`src/rtl/dice_game_ctrl.sv`:
```
// dice_game_ctrl: gates the two dice counters, captures a roll on release and
// plays one game of craps, holding win/lose until a new game starts.
`default_nettype none

module dice_game_ctrl #(
  parameter int MIN_ROLL = 4
) (
  input  logic       clk,
  input  logic       rst,
  input  logic       roll,
  input  logic       new_game,
  input  logic [2:0] dice1_in,
  input  logic [2:0] dice2_in,
  output logic       count_en,
  output logic [2:0] dice1_q,
  output logic [2:0] dice2_q,
  output logic [3:0] sum,
  output logic [3:0] point,
  output logic [7:0] roll_num,
  output logic       win,
  output logic       lose
);

  localparam logic [7:0] MIN_RC = 8'(MIN_ROLL);

  typedef enum logic [2:0] {
    IDLE  = 3'd0,
    ROLL  = 3'd1,
    EVAL  = 3'd2,
    PWAIT = 3'd3,
    WIN   = 3'd4,
    LOSE  = 3'd5
  } state_t;

  state_t     state, state_nx;
  logic       come_out, come_out_nx;
  logic [7:0] rc, rc_nx, rc_inc;
  logic       count_en_nx;
  logic [2:0] dice1_nx, dice2_nx;
  logic [3:0] sum_nx, point_nx;
  logic [7:0] roll_num_nx;
  logic       win_nx, lose_nx;
  logic       dice_legal;

  assign dice_legal = (dice1_in != 3'd0) && (dice1_in != 3'd7) &&
                      (dice2_in != 3'd0) && (dice2_in != 3'd7);
  // The capture test uses the post-increment count so count_en spans exactly MIN_ROLL cycles.
  assign rc_inc = (rc >= MIN_RC) ? rc : rc + 8'd1;

  always_comb begin
    state_nx    = state;
    come_out_nx = come_out;
    rc_nx       = rc;
    dice1_nx    = dice1_q;
    dice2_nx    = dice2_q;
    sum_nx      = sum;
    point_nx    = point;
    roll_num_nx = roll_num;
    win_nx      = win;
    lose_nx     = lose;

    if (new_game) begin
      state_nx    = IDLE;
      come_out_nx = 1'b1;
      rc_nx       = 8'd0;
      dice1_nx    = 3'd0;
      dice2_nx    = 3'd0;
      sum_nx      = 4'd0;
      point_nx    = 4'd0;
      roll_num_nx = 8'd0;
      win_nx      = 1'b0;
      lose_nx     = 1'b0;
    end else begin
      case (state)
        IDLE, PWAIT: begin
          if (roll) begin
            state_nx = ROLL;
            rc_nx    = 8'd0;
          end
        end
        ROLL: begin
          rc_nx = rc_inc;
          if (!roll && (rc_inc >= MIN_RC) && dice_legal) begin
            dice1_nx    = dice1_in;
            dice2_nx    = dice2_in;
            sum_nx      = {1'b0, dice1_in} + {1'b0, dice2_in};
            roll_num_nx = (roll_num == 8'hFF) ? roll_num : roll_num + 8'd1;
            state_nx    = EVAL;
          end
        end
        EVAL: begin
          if (come_out) begin
            case (sum)
              4'd7, 4'd11: begin
                state_nx = WIN;
                win_nx   = 1'b1;
              end
              4'd2, 4'd3, 4'd12: begin
                state_nx = LOSE;
                lose_nx  = 1'b1;
              end
              default: begin
                point_nx    = sum;
                come_out_nx = 1'b0;
                state_nx    = PWAIT;
              end
            endcase
          end else if (sum == point) begin
            state_nx = WIN;
            win_nx   = 1'b1;
          end else if (sum == 4'd7) begin
            state_nx = LOSE;
            lose_nx  = 1'b1;
          end else begin
            state_nx = PWAIT;
          end
        end
        WIN, LOSE: state_nx = state;
        default:   state_nx = IDLE;
      endcase
    end

    count_en_nx = (state_nx == ROLL);
  end

  always_ff @(posedge clk) begin
    if (rst) begin
      state    <= IDLE;
      come_out <= 1'b1;
      rc       <= 8'd0;
      count_en <= 1'b0;
      dice1_q  <= 3'd0;
      dice2_q  <= 3'd0;
      sum      <= 4'd0;
      point    <= 4'd0;
      roll_num <= 8'd0;
      win      <= 1'b0;
      lose     <= 1'b0;
    end else begin
      state    <= state_nx;
      come_out <= come_out_nx;
      rc       <= rc_nx;
      count_en <= count_en_nx;
      dice1_q  <= dice1_nx;
      dice2_q  <= dice2_nx;
      sum      <= sum_nx;
      point    <= point_nx;
      roll_num <= roll_num_nx;
      win      <= win_nx;
      lose     <= lose_nx;
    end
  end

endmodule

`default_nettype wire

```
`config.mk`:
```
export PLATFORM = asap7
export DESIGN_NAME = dice_game_ctrl
export DESIGN_NICKNAME = d
export VERILOG_FILES = /design/src/rtl/dice_game_ctrl.sv
export SDC_FILE = /design/constraint.sdc
export NUM_CORES = 1
export LEC_CHECK = 0
export BUFFER_PORTS_ARGS = -buffer_cell BUFx2_ASAP7_75t_R
export CAP_MARGIN = 15
export CORE_MARGIN = 0.5
export CORE_UTILIZATION = 56
export CORNER = TC
export DETAILED_ROUTE_END_ITERATION = 7
export PLACE_DENSITY = 0.89
export SLEW_MARGIN = 20
export SYNTH_ARGS = -nofsm -noshare
export SYNTH_HDL_FRONTEND = slang
export SYNTH_SLANG_ARGS = --single-unit
```
`constraint.sdc`:
```
# times in ps, capacitances in fF
create_clock -name clk -period 390 [get_ports clk]
set_clock_uncertainty 15 [all_clocks]
set_input_delay 39 -clock clk [delete_from_list [all_inputs] [get_ports clk]]
set_output_delay 39 -clock clk [all_outputs]
set_load 2 [all_outputs]
```
* After elaboration in Yosys (flattened, before gate mapping)
Index checks and enable logic that the tools add are counted.
** Storage, ports and cells
- Register bits after elaboration :: 37
- Output and inout port bits :: 25
- Input bits :: 10
- Word-level logic and storage cells :: 81
** Operators by class
- Eq/ne operators :: 19
- Bitwise gates (word level) :: 2
- Reduce and logical (&&, ||, !) cells :: 24
- Order comparisons :: 2
- Muxes and demuxes :: 20
- $add $sub $neg :: 3
** Operator list (number)
- $mux W3 :: 6
- $add A8 B1 Y8 const B :: 2
- $ge A8 B3 Y1 const B :: 2
- $mux W8 :: 2
- $pmux W8 S2 :: 1
- $pmux W3 S4 :: 1
- $mux W1 :: 9
- $reduce_and A3 Y1 :: 3
- $eq A4 B2 Y1 const B :: 2
- $eq A4 B4 Y1 const B :: 2
- $eq A8 B8 Y1 const B :: 1
- $reduce_or A2 Y1 :: 4
- $eq A3 B1 Y1 const B :: 2
- $eq A3 B2 Y1 const B :: 2
- $eq A3 B3 Y1 const B :: 2
- $ne A3 B3 Y1 const B :: 2
- $pmux W3 S2 :: 1
- $reduce_bool A2 Y1 :: 3
- $reduce_bool A3 Y1 :: 2
- $logic_and A1 B1 Y1 :: 5
- $reduce_or A5 Y1 :: 1
- $add A3 B3 Y4 :: 1
- $eq A4 B3 Y1 const B :: 1
- $eq A4 B4 Y1 :: 1
- other kinds (8) :: 12

* Depth between registers and ports, before layout
Gate-level depths: netlist of the first run.
- Word-level depth :: 9
- Depth in mapped cells :: 7
- Depth with buffers taken out :: 6

* Least setup slack after synthesis of the first run
OpenSTA, ideal clock, no wires.
- Path type :: flip-flop to flip-flop
- Start :: register state[2]
- End :: register roll_num[6]
- Stages on the path, launching flop included :: 7
- Library setup time :: 6.8 ps
- Buffers on the path :: 1
- Required time :: 368.2 ps
- Arrival time :: 276.6 ps
- Setup slack :: 91.6 ps
- Period minus slack after synthesis :: 298.4 ps
- Cells stage by stage :: DFFHQNx1 INVx1 OR5x1 OR3x1 BUFx6f OR4x1 OA211x2
** On the way
- Word-level cells in the longest chain between the ends :: 2
** Ends and longest elaborated chain
- start: declaration :: line 35 : state_t state, state_nx;
- start signal: assignment :: line 140 : state <= state_nx;
- $eq A3 B1 Y1 :: line 74 : case (state)
- $reduce_and A3 Y1 (no line)
- end signal: assignment :: line 148 : roll_num <= roll_num_nx;
- end: declaration :: line 19 : output logic [7:0] roll_num,
Every way passes these cells.
A chain may end at the register's enable or synchronous reset.

* Final worst setup path of the first run
- Start :: register state[2]
- End :: register sum[3]
** On the way
- Word-level cells in the longest chain between the ends :: 2
** Ends and longest elaborated chain
- $eq A3 B1 Y1 :: line 74
- $reduce_and A2 Y1 (no line)
- end signal: assignment :: line 146 : sum <= sum_nx;
- end: declaration :: line 17 : output logic [3:0] sum,
Every way passes these cells.

==> flow_metrics.tcl, run 1 <==
set metrics [dict create \
    cp.required_ps 417 \
    setup_tns_ps 0 \
    core-area_um2 47.0 \
    fp.dieW_um 8.03 \
    multiInputGateArea_um2 14.5 \
    regArea_um2 10.8 \
    insertion_delay_ps 53 \
    path_buf_inv 2 \
    rsz0062_at_grt "no" \
    routed-via-count 1963 \
    drc 0 \
    irDropWorstVdd_mv 1.64 \
    cts_sinks 37 \
    fillerInstances 243 \
    worstPathArrival_ps 367 \
    yosys.area.top_type "DFFHQNx1" \
    wl_per_cell_um 1.50 \
    clkPwrFrac_pct 31.6 \
    ys_seq_elements 37 \
    synth_area_um2 27.7 \
    p_sw_share_pct 23.5 \
    async_flop_share_pct 0 \
    critPathCaptureType "flip-flop" \
    grt_overflow 0 \
    drv_cap 0 \
    antenna_left 0 \
    row_count 25 \
    nets 259 \
    cts_root_buf "BUFx2" \
    area_growth_pct 13.8 \
    critPathMaxStageDelay_ps 76 \
    clk_pin_slew_worst_paths_ps 33 \
    die_height_um 8.03 \
    routed_via_density 6.63 \
    power_density_mw_per_mm2 5910 \
    dp_hpwl_um 341 \
    ys_warn_count 1 \
    place.gp.congestion 0.515 \
    final_area_um2 31.5 \
    preCtsSetupSlack_ps 53.6 \
    post_cts_resized 0 \
    comb_power_share_pct 7.8 \
    hold_path_class "in -> reg" \
    cts_hold_buf 0 \
    drtPass1Iterations 2 \
    final_util_pct 66.9 \
    fin_crit_ps 340 \
    max_freq_mhz 2940 \
    ys_dominant_reg_cell "DFFHQNx1" \
    crit_chain "INVx1, OR5x1, OR3x1, BUFx3, NAND2x1, OA211x2" \
    groute.usage.overall_pct 8.99 \
    dpl_cell_area_um2 30.9 \
    switching_power_mw 0.0437 \
    status "finished, final reports clean" \
    yosysTopAreaCellShare_pct 39.0 \
    p_leak_nw 29.3 \
    syn_nets 227 \
    clk_path_buf_depth 2 \
    tightestPinTransition_ps 104 \
    drive_above_1_share_pct 35.4 \
    grt_max_degree 25 \
    timing.final.ws_setup_ps 49.9 \
    p_seq_share_pct 60.6 \
    worstSetupStartpointType "flip-flop" \
    pin_count 35 \
    drt_iter0_drc 30 \
    p_int_mw 0.142 \
    io_buffers 34 \
    start_util_pct 58.9 \
    final-hold-violation-count 0 \
    cpLargestDelayFamily "simple AND/OR/NAND/NOR gates" \
    cts_buffers 5 \
    period_share_pct 87.2 \
    avgSynthCellArea_um2 0.129 \
    setup_violations 0 \
    grt_pass1_wl_um 764 \
    critPathMaxFanout 24 \
    dieArea_um2 64.5 \
    maxSlewViolCount 0 \
    critPathKind "reg -> reg" \
    layout_commonest_cell "BUFx2" \
    cts-htree-levels 2 \
    diodes 0 \
    slew_headroom_pct 67.6 \
    final_cell_mix "39 x BUFx2, 37 x DFFHQNx1, 32 x INVx1, 22 x OA211x2, 16 x NAND2x1" \
    yosysSeqAreaShare_pct 39.0 \
    syn_inst 215 \
    cts_setup_buffers 0 \
    cpMaxStageDelayCell "DFFHQNx1" \
    yosys.cell_types.count 27 \
    grt_pass1_vias 1833 \
    cts_tree "done" \
    synth_area_leaders "DFFHQNx1 39%, OA211x2 9.3%, INVx1 5.1%, NAND2x1 5.1%, NOR2x1 3.8%" \
    wirelength_um 445 \
]
final cells by class:
| type | instances | area share, % |
|---|---|---|
| flip-flops and latches | 37 | 34.3 |
| well taps | 50 | 4.63 |
| inverters | 34 | 4.82 |
| multi-input cells | 133 | 46.0 |
| clock buffers | 6 | 1.81 |
| repair buffers | 36 | 8.43 |
worst register-to-register path: stages, from the launching register on:
cell and delay, ps:
DFFHQNx1 76, INVx1 28, OR5x1 56, OR3x1 50
BUFx3 49, NAND2x1 27, OA211x2 29
metrics by stage:
step	power [mW]	hold slack, ps	std cells
after floorplan	0.128	36.1	215
after global placement	0.132	38.4	290
after detailed placement	0.132	38.9	290
after CTS	0.187	3.06	296
after global routing	0.190	3.24	296
final	0.186	3.38	296
flip-flops by register name, summed over array words and instances, names as in the netlist:
register and count:
count_en 1, come_out 1, rc 8, point 4, win 1, roll_num 8, sum 4, lose 1
dice2_q 3, dice1_q 3, state 3
power by group through the flow:
stage | clock network [mW] | registers [mW] | logic (mW)
6_report | 0.0588 | 0.113 | 0.0145
5_1_grt | 0.0615 | 0.113 | 0.0152
4_1_cts | 0.0594 | 0.113 | 0.0146
3_5_place_dp | 0 | 0.118 | 0.0145
3_3_place_gp | 0 | 0.118 | 0.0144
2_1_floorplan | 0 | 0.118 | 0.0106
cells in the mapped netlist (all sizes together) (2+ instances only):
library cell	instances
OA211	22
INV	34
XOR2	5
MAJ	2
NOR2	12
NOR3	5
OR2	4
AND4	5
FA	2
OR4	8
XNOR2	3
AND3	8
OR3	7
AO21	11
OR5	3
BUF	11
NAND2	16
OAI21	4
DFFHQN	37
AOI21	7
OA21	5
worst paths after layout:
kind / startpoint / slack, ps / cells after the start / end
worst min-delay path: rst / 3 / 3 / roll_num[7]
worst min register to register: win / 38 / 1 / win
worst max-delay path: state[2] / 50 / 6 / sum[3]
worst max register to register: state[2] / 50 / 6 / sum[3]
logic make-up (layout without fill, tap and decap cells):
logic type	count (synthesis)	in the layout	share of synthesized area, %
AO/OA/AOI/OAI	52	52	21.2
buffers and inverters	45	76	8.64
flip-flops	37	37	39.0
XOR/XNOR	8	8	4.64
adder cells (fa/ha/maj)	4	4	2.42
AND/OR/NAND/NOR	69	69	24.1
routing by layer:
layer	wire length, um	share of wire [%]	GRT usage, %	vias up
M1	-	-	-	792
M2	178	40	21.2	1042
M3	212	48	16.4	104
M4	38	8.5	3.03	25
M5	15	3.4	3.38	0
M6	0	0	0	0
M7	0	0	0	-
No activity file was read; power rests on OpenSTA's default activity.
==> inputs of run 2 (changes only) <==
- CORE_ASPECT_RATIO: unset -> 2
==> flow_metrics.tcl, run 2 (same netlist as run 1, synthesis figures left out) <==
set metrics [dict create \
    p_int_mw 0.155 \
    critPathCaptureType "flip-flop" \
    grt_max_degree 20 \
    wl_m2_um 157 \
    pin_count 35 \
    p_seq_share_pct 55.8 \
    routed-wl-m4_um 27 \
    fp.dieW_um 5.97 \
    drtPass1Iterations 2 \
    switching_power_mw 0.0466 \
    nets 261 \
    clk_path_buf_depth 2 \
    wl_per_cell_um 1.52 \
    clkPwrFrac_pct 36.8 \
    p_sw_share_pct 23.1 \
    final-hold-violation-count 0 \
    whs_ps 2.86 \
    period_share_pct 81.6 \
    drc 0 \
    crit_chain "INVx1, OR5x1, OR3x1, BUFx3, OR3x1, AOI21x1" \
    hold_path_class "in -> reg" \
    insertion_delay_ps 55 \
    fin_crit_ps 318 \
    critPathMaxStageDelay_ps 77 \
    cts_root_buf "BUFx2" \
    cts-htree-levels 2 \
    tightestPinTransition_ps 87.7 \
    area_growth_pct 17.6 \
    diodes 0 \
    io_buffers 34 \
    irDropWorstVdd_mv 3.49 \
    grt_pass1_vias 1938 \
    drt_iter0_drc 34 \
    post-place-cells 313 \
    grt_pass1_wl_um 818 \
    die_height_um 10.9 \
    cts_setup_buffers 0 \
    dp_hpwl_um 368 \
    place.gp.congestion 0.546 \
    dpl_cell_area_um2 31.6 \
    start_util_pct 57.9 \
    core-area_um2 47.8 \
    status "finished, final reports clean" \
    wl_m3_um 278 \
    worstSetupStartpointType "flip-flop" \
    worstPathArrival_ps 345 \
    p_leak_nw 29.9 \
    grt_overflow 0 \
    power_density_mw_per_mm2 6210 \
    drv_cap 0 \
    wirelength_um 490 \
    rsz0062_at_grt "no" \
    final_cell_mix "41 x BUFx2, 37 x DFFHQNx1, 32 x INVx1, 22 x OA211x2, 16 x NAND2x1" \
    comb_power_share_pct 7.4 \
    cts_tree "done" \
    cts_buffers 5 \
    slew_headroom_pct 72.6 \
    layout_commonest_cell "BUFx2" \
    reg_top3 "rc: 8 flops, roll_num: 8 flops" \
    routed-via-count 1957 \
    cpMaxStageDelayCell "DFFHQNx1" \
    groute.usage.overall_pct 9.98 \
    fillerInstances 281 \
    max_freq_mhz 3140 \
    routed_via_density 6.08 \
    cts_sinks 37 \
    dieArea_um2 65.3 \
    final_cells 322 \
    antenna_left 0 \
    crit_top_cell "OR3x1" \
    cp.required_ps 417 \
    critPathKind "reg -> reg" \
    final_util_pct 68.2 \
    critPathMaxFanout 13 \
    row_count 36 \
    clk_pin_slew_worst_paths_ps 36 \
    final_area_um2 32.6 \
    drive_above_1_share_pct 36.4 \
    setup_tns_ps 0 \
    setup_violations 0 \
    maxSlewViolCount 0 \
]
-- run 2: per-stage QoR --
stage	worst slack (ps)	power [mW]
floorplan	91.6	0.128
global placement	82.9	0.132
detailed placement	77.0	0.132
CTS	75.4	0.203
global route	62.7	0.207
finish	71.8	0.202
-- run 2: repair_timing --
item	CTS	global route
gates resized for setup	0	0
endpoints found under the hold margin	1	0
setup endpoints to repair	0	0
hold buffers	1	0
-- run 2: layer usage --
| metal | part of all wire (%) | vias up | track usage [%] |
|---|---|---|---|
| M1 | - | 798 | - |
| M2 | 32 | 1027 | 17.8 |
| M3 | 57 | 101 | 22.4 |
| M4 | 5.5 | 31 | 2.12 |
| M5 | 5.3 | 0 | 5.55 |
| M6 | 0 | 0 | 0 |
| M7 | 0 | - | 0 |
-- run 2: path summary, 6_finish.rpt --
check	from	endpoint	slack, ps	cells after the start
worst max-delay path	state[2]	roll_num[5]	72	6
worst max register to register	state[2]	roll_num[5]	72	6
worst min-delay path	new_game	roll_num[7]	3	3
worst min register to register	win	win	38	1
-- run 2: power groups by stage --
stage | logic (mW) | clock network [mW] | registers, mW
final | 0.0149 | 0.0744 | 0.113
after floorplan | 0.0106 | 0 | 0.118
after global routing | 0.0156 | 0.0784 | 0.113
after global placement | 0.0145 | 0 | 0.118
after CTS | 0.0149 | 0.0752 | 0.113
after detailed placement | 0.0146 | 0 | 0.118
-- run 2: layout make-up --
class,count,area [um2],share of cell area [%]
flip-flops and latches,37,10.8,33.1
well taps,72,2.10,6.45
clock buffers,8,0.846,2.60
multi-input cells,133,14.5,44.5
inverters,34,1.52,4.66
repair buffers,38,2.81,8.64
-- run 2: worst max-delay path: cells and delay by family, from the launching register on --
family / cells / cell delay, ps
AND/OR/NAND/NOR: 3 / 135
flip-flops: 1 / 77
buffers and inverters: 2 / 64
AO/OA/AOI/OAI: 1 / 13
==> inputs of run 3 (changes only) <==
- ABC_AREA: unset -> 1
- CORE_UTILIZATION: 56 -> 58
- PLACE_DENSITY: 0.89 -> 0.91
- clock period: 390 -> 310 ps (I/O delays scaled with it)
==> flow_metrics.tcl, run 3 <==
set metrics [dict create \
    cts-htree-levels 2 \
    hold_path_class "in -> reg" \
    grt_max_degree 24 \
    place.gp.congestion 0.519 \
    fp.dieW_um 6.29 \
    drtPass1Iterations 2 \
    maxSlewViolCount 0 \
    cts_setup_buffers 0 \
    nets 304 \
    preCtsSetupSlack_ps 24.5 \
    drt_iter0_drc 24 \
    worstSetupStartpointType "flip-flop" \
    yosys.cell_types.count 29 \
    slew_headroom_pct 61.0 \
    ys_warn_count 1 \
    diodes 0 \
    critPathKind "reg -> reg" \
    die_height_um 11.6 \
    yosysSeqAreaShare_pct 33.2 \
    grt_pass1_wl_um 861 \
    period_share_pct 94.1 \
    ys_seq_elements 37 \
    final-hold-violation-count 0 \
    routed-via-count 2022 \
    layout_commonest_cell "BUFx2" \
    clk_pin_slew_worst_paths_ps 34 \
    ys_dominant_reg_cell "DFFHQNx1" \
    row_count 39 \
    groute.usage.overall_pct 8.83 \
    routed_via_density 5.45 \
    dp_hpwl_um 371 \
    rsz0062_at_grt "no" \
    yosysTopAreaCellShare_pct 33.2 \
    regArea_um2 10.8 \
    dieArea_um2 72.9 \
    r2r_cells 6 \
    core-area_um2 55.2 \
    timing.rr.end "dice2_q[2]" \
    cts_tree "done" \
    critPathCaptureType "flip-flop" \
    async_flop_share_pct 0 \
    final_cell_mix "48 x BUFx2, 38 x INVx1, 37 x DFFHQNx1, 34 x NOR2x1, 21 x AOI21x1" \
    cts_buffers 5 \
    cp.required_ps 333 \
    min_from "new_game" \
    syn_inst 249 \
    r2r_slack_ps 18 \
    drc 0 \
    reg_top3 "rc: 8 flops, roll_num: 8 flops" \
    multiInputGateArea_um2 18.3 \
    whs_path_depth 3 \
    yosysMostFrequentCell "INVx1" \
    drive_above_1_share_pct 34.5 \
    synth_commonest_cells "38 x INVx1, 37 x DFFHQNx1, 34 x NOR2x1" \
    cts_sinks 37 \
    critPathMaxFanout 23 \
    pin_count 35 \
    grt_pass1_vias 2061 \
    max_freq_mhz 3430 \
    worstPathArrival_ps 315 \
    cts_root_buf "BUFx2" \
    antenna_left 0 \
    clk_path_buf_depth 2 \
    status "finished, final reports clean" \
    min_to "roll_num[7]" \
    fillerInstances 258 \
    wirelength_um 465 \
    area_growth_pct 16.1 \
    setup_tns_ps 0 \
    avgSynthCellArea_um2 0.131 \
    wl_per_cell_um 1.25 \
    fin_crit_ps 292 \
    grt_overflow 0 \
    io_buffers 34 \
    insertion_delay_ps 53 \
    yosys.area.top_type "DFFHQNx1" \
    setup_violations 0 \
    drv_cap 0 \
    timing.final.ws_setup_ps 18.3 \
    r2r_start "state[0]" \
    p_leak_nw 33.0 \
    tightestPinTransition_ps 125 \
    synth_area_leaders "DFFHQNx1 33%, NOR2x1 9.2%, AOI21x1 7.5%, OAI21x1 6.1%, INVx1 5.1%" \
    power_density_mw_per_mm2 6830 \
    syn_nets 261 \
    synth_area_um2 32.5 \
    start_util_pct 58.9 \
    irDropWorstVdd_mv 3.38 \
]
==> run 3: metrics by stage <==
stage	util, %	total power [mW]	cells	cell area [um2]	hold slack [ps]
after detailed placement	65.8	0.169	355	36.3	38.2
after global placement	65.8	0.169	355	36.3	37.8
final	68.4	0.258	371	37.7	2.95
after CTS	68.4	0.259	371	37.7	1.60
after global routing	68.4	0.264	371	37.7	1.05
after floorplan	-	0.164	249	32.5	24.6
==> run 3: power by group <==
part	leakage (nW)	switching [mW]	total [mW]	internal [mW]
Clock	1.02	0.0467	0.0932	0.0465
Sequential	8.09	0.000611	0.141	0.141
Combinational	23.9	0.0145	0.0232	0.00867
==> run 3: cell families (layout without fill, tap and decap cells) <==
group,Yosys count,after routing,synth area share (%)
AOI/OAI and AO/OA,64,64,23.2
and+or+nand+nor,80,80,26.4
adders and majority gates,2,2,1.26
xor gates and xnor gates,11,11,5.47
DFF,37,37,33.2
buffers and inverters,55,99,10.4
==> run 3: routing by layer <==
layer | vias to the layer above | part of all wire, % | routed length (um) | track usage, %
M1 | 861 | - | - | -
M2 | 1045 | 37 | 170 | 18.0
M3 | 98 | 54 | 250 | 19.3
M4 | 18 | 6.7 | 31 | 2.20
M5 | 0 | 2.8 | 13 | 3.19
M6 | 0 | 0 | 0 | 0
M7 | - | 0 | 0 | 0
==> run 3: worst max path at each step <==
stage	end	start	slack, ps	depth (start not counted)
final	dice2_q[2]	state[0]	18	6
after global routing	dice2_q[2]	state[0]	8	6
after CTS	dice2_q[2]	state[0]	15	6
after detailed placement	dice2_q[2]	state[0]	24	6
after global placement	dice1_q[0]	state[0]	34	6
after floorplan	roll_num[0]	roll_num[0]	55	7
==> run 3: final cells by class <==
type | count | area share [%]
sequential | 37 | 28.6
clock buffer | 8 | 2.24
inverter | 48 | 6.18
timing repair buffer | 43 | 8.35
tap | 78 | 6.03
multi-input combinational | 157 | 48.6
==> run 3: worst max-delay path: stages (launching register included) <==
cell	delay [ps]
DFFHQNx1	73
INVx2	17
AND3x1	35
INVx1	23
NOR2x2	61
NOR2x1	28
AOI211x1	20
==> run 3: what timing repair did <==
action                                 in CTS  in global routing
hold buffers                                8                  0
endpoints found under the hold margin       7                  0
gates resized for setup                     0                  0
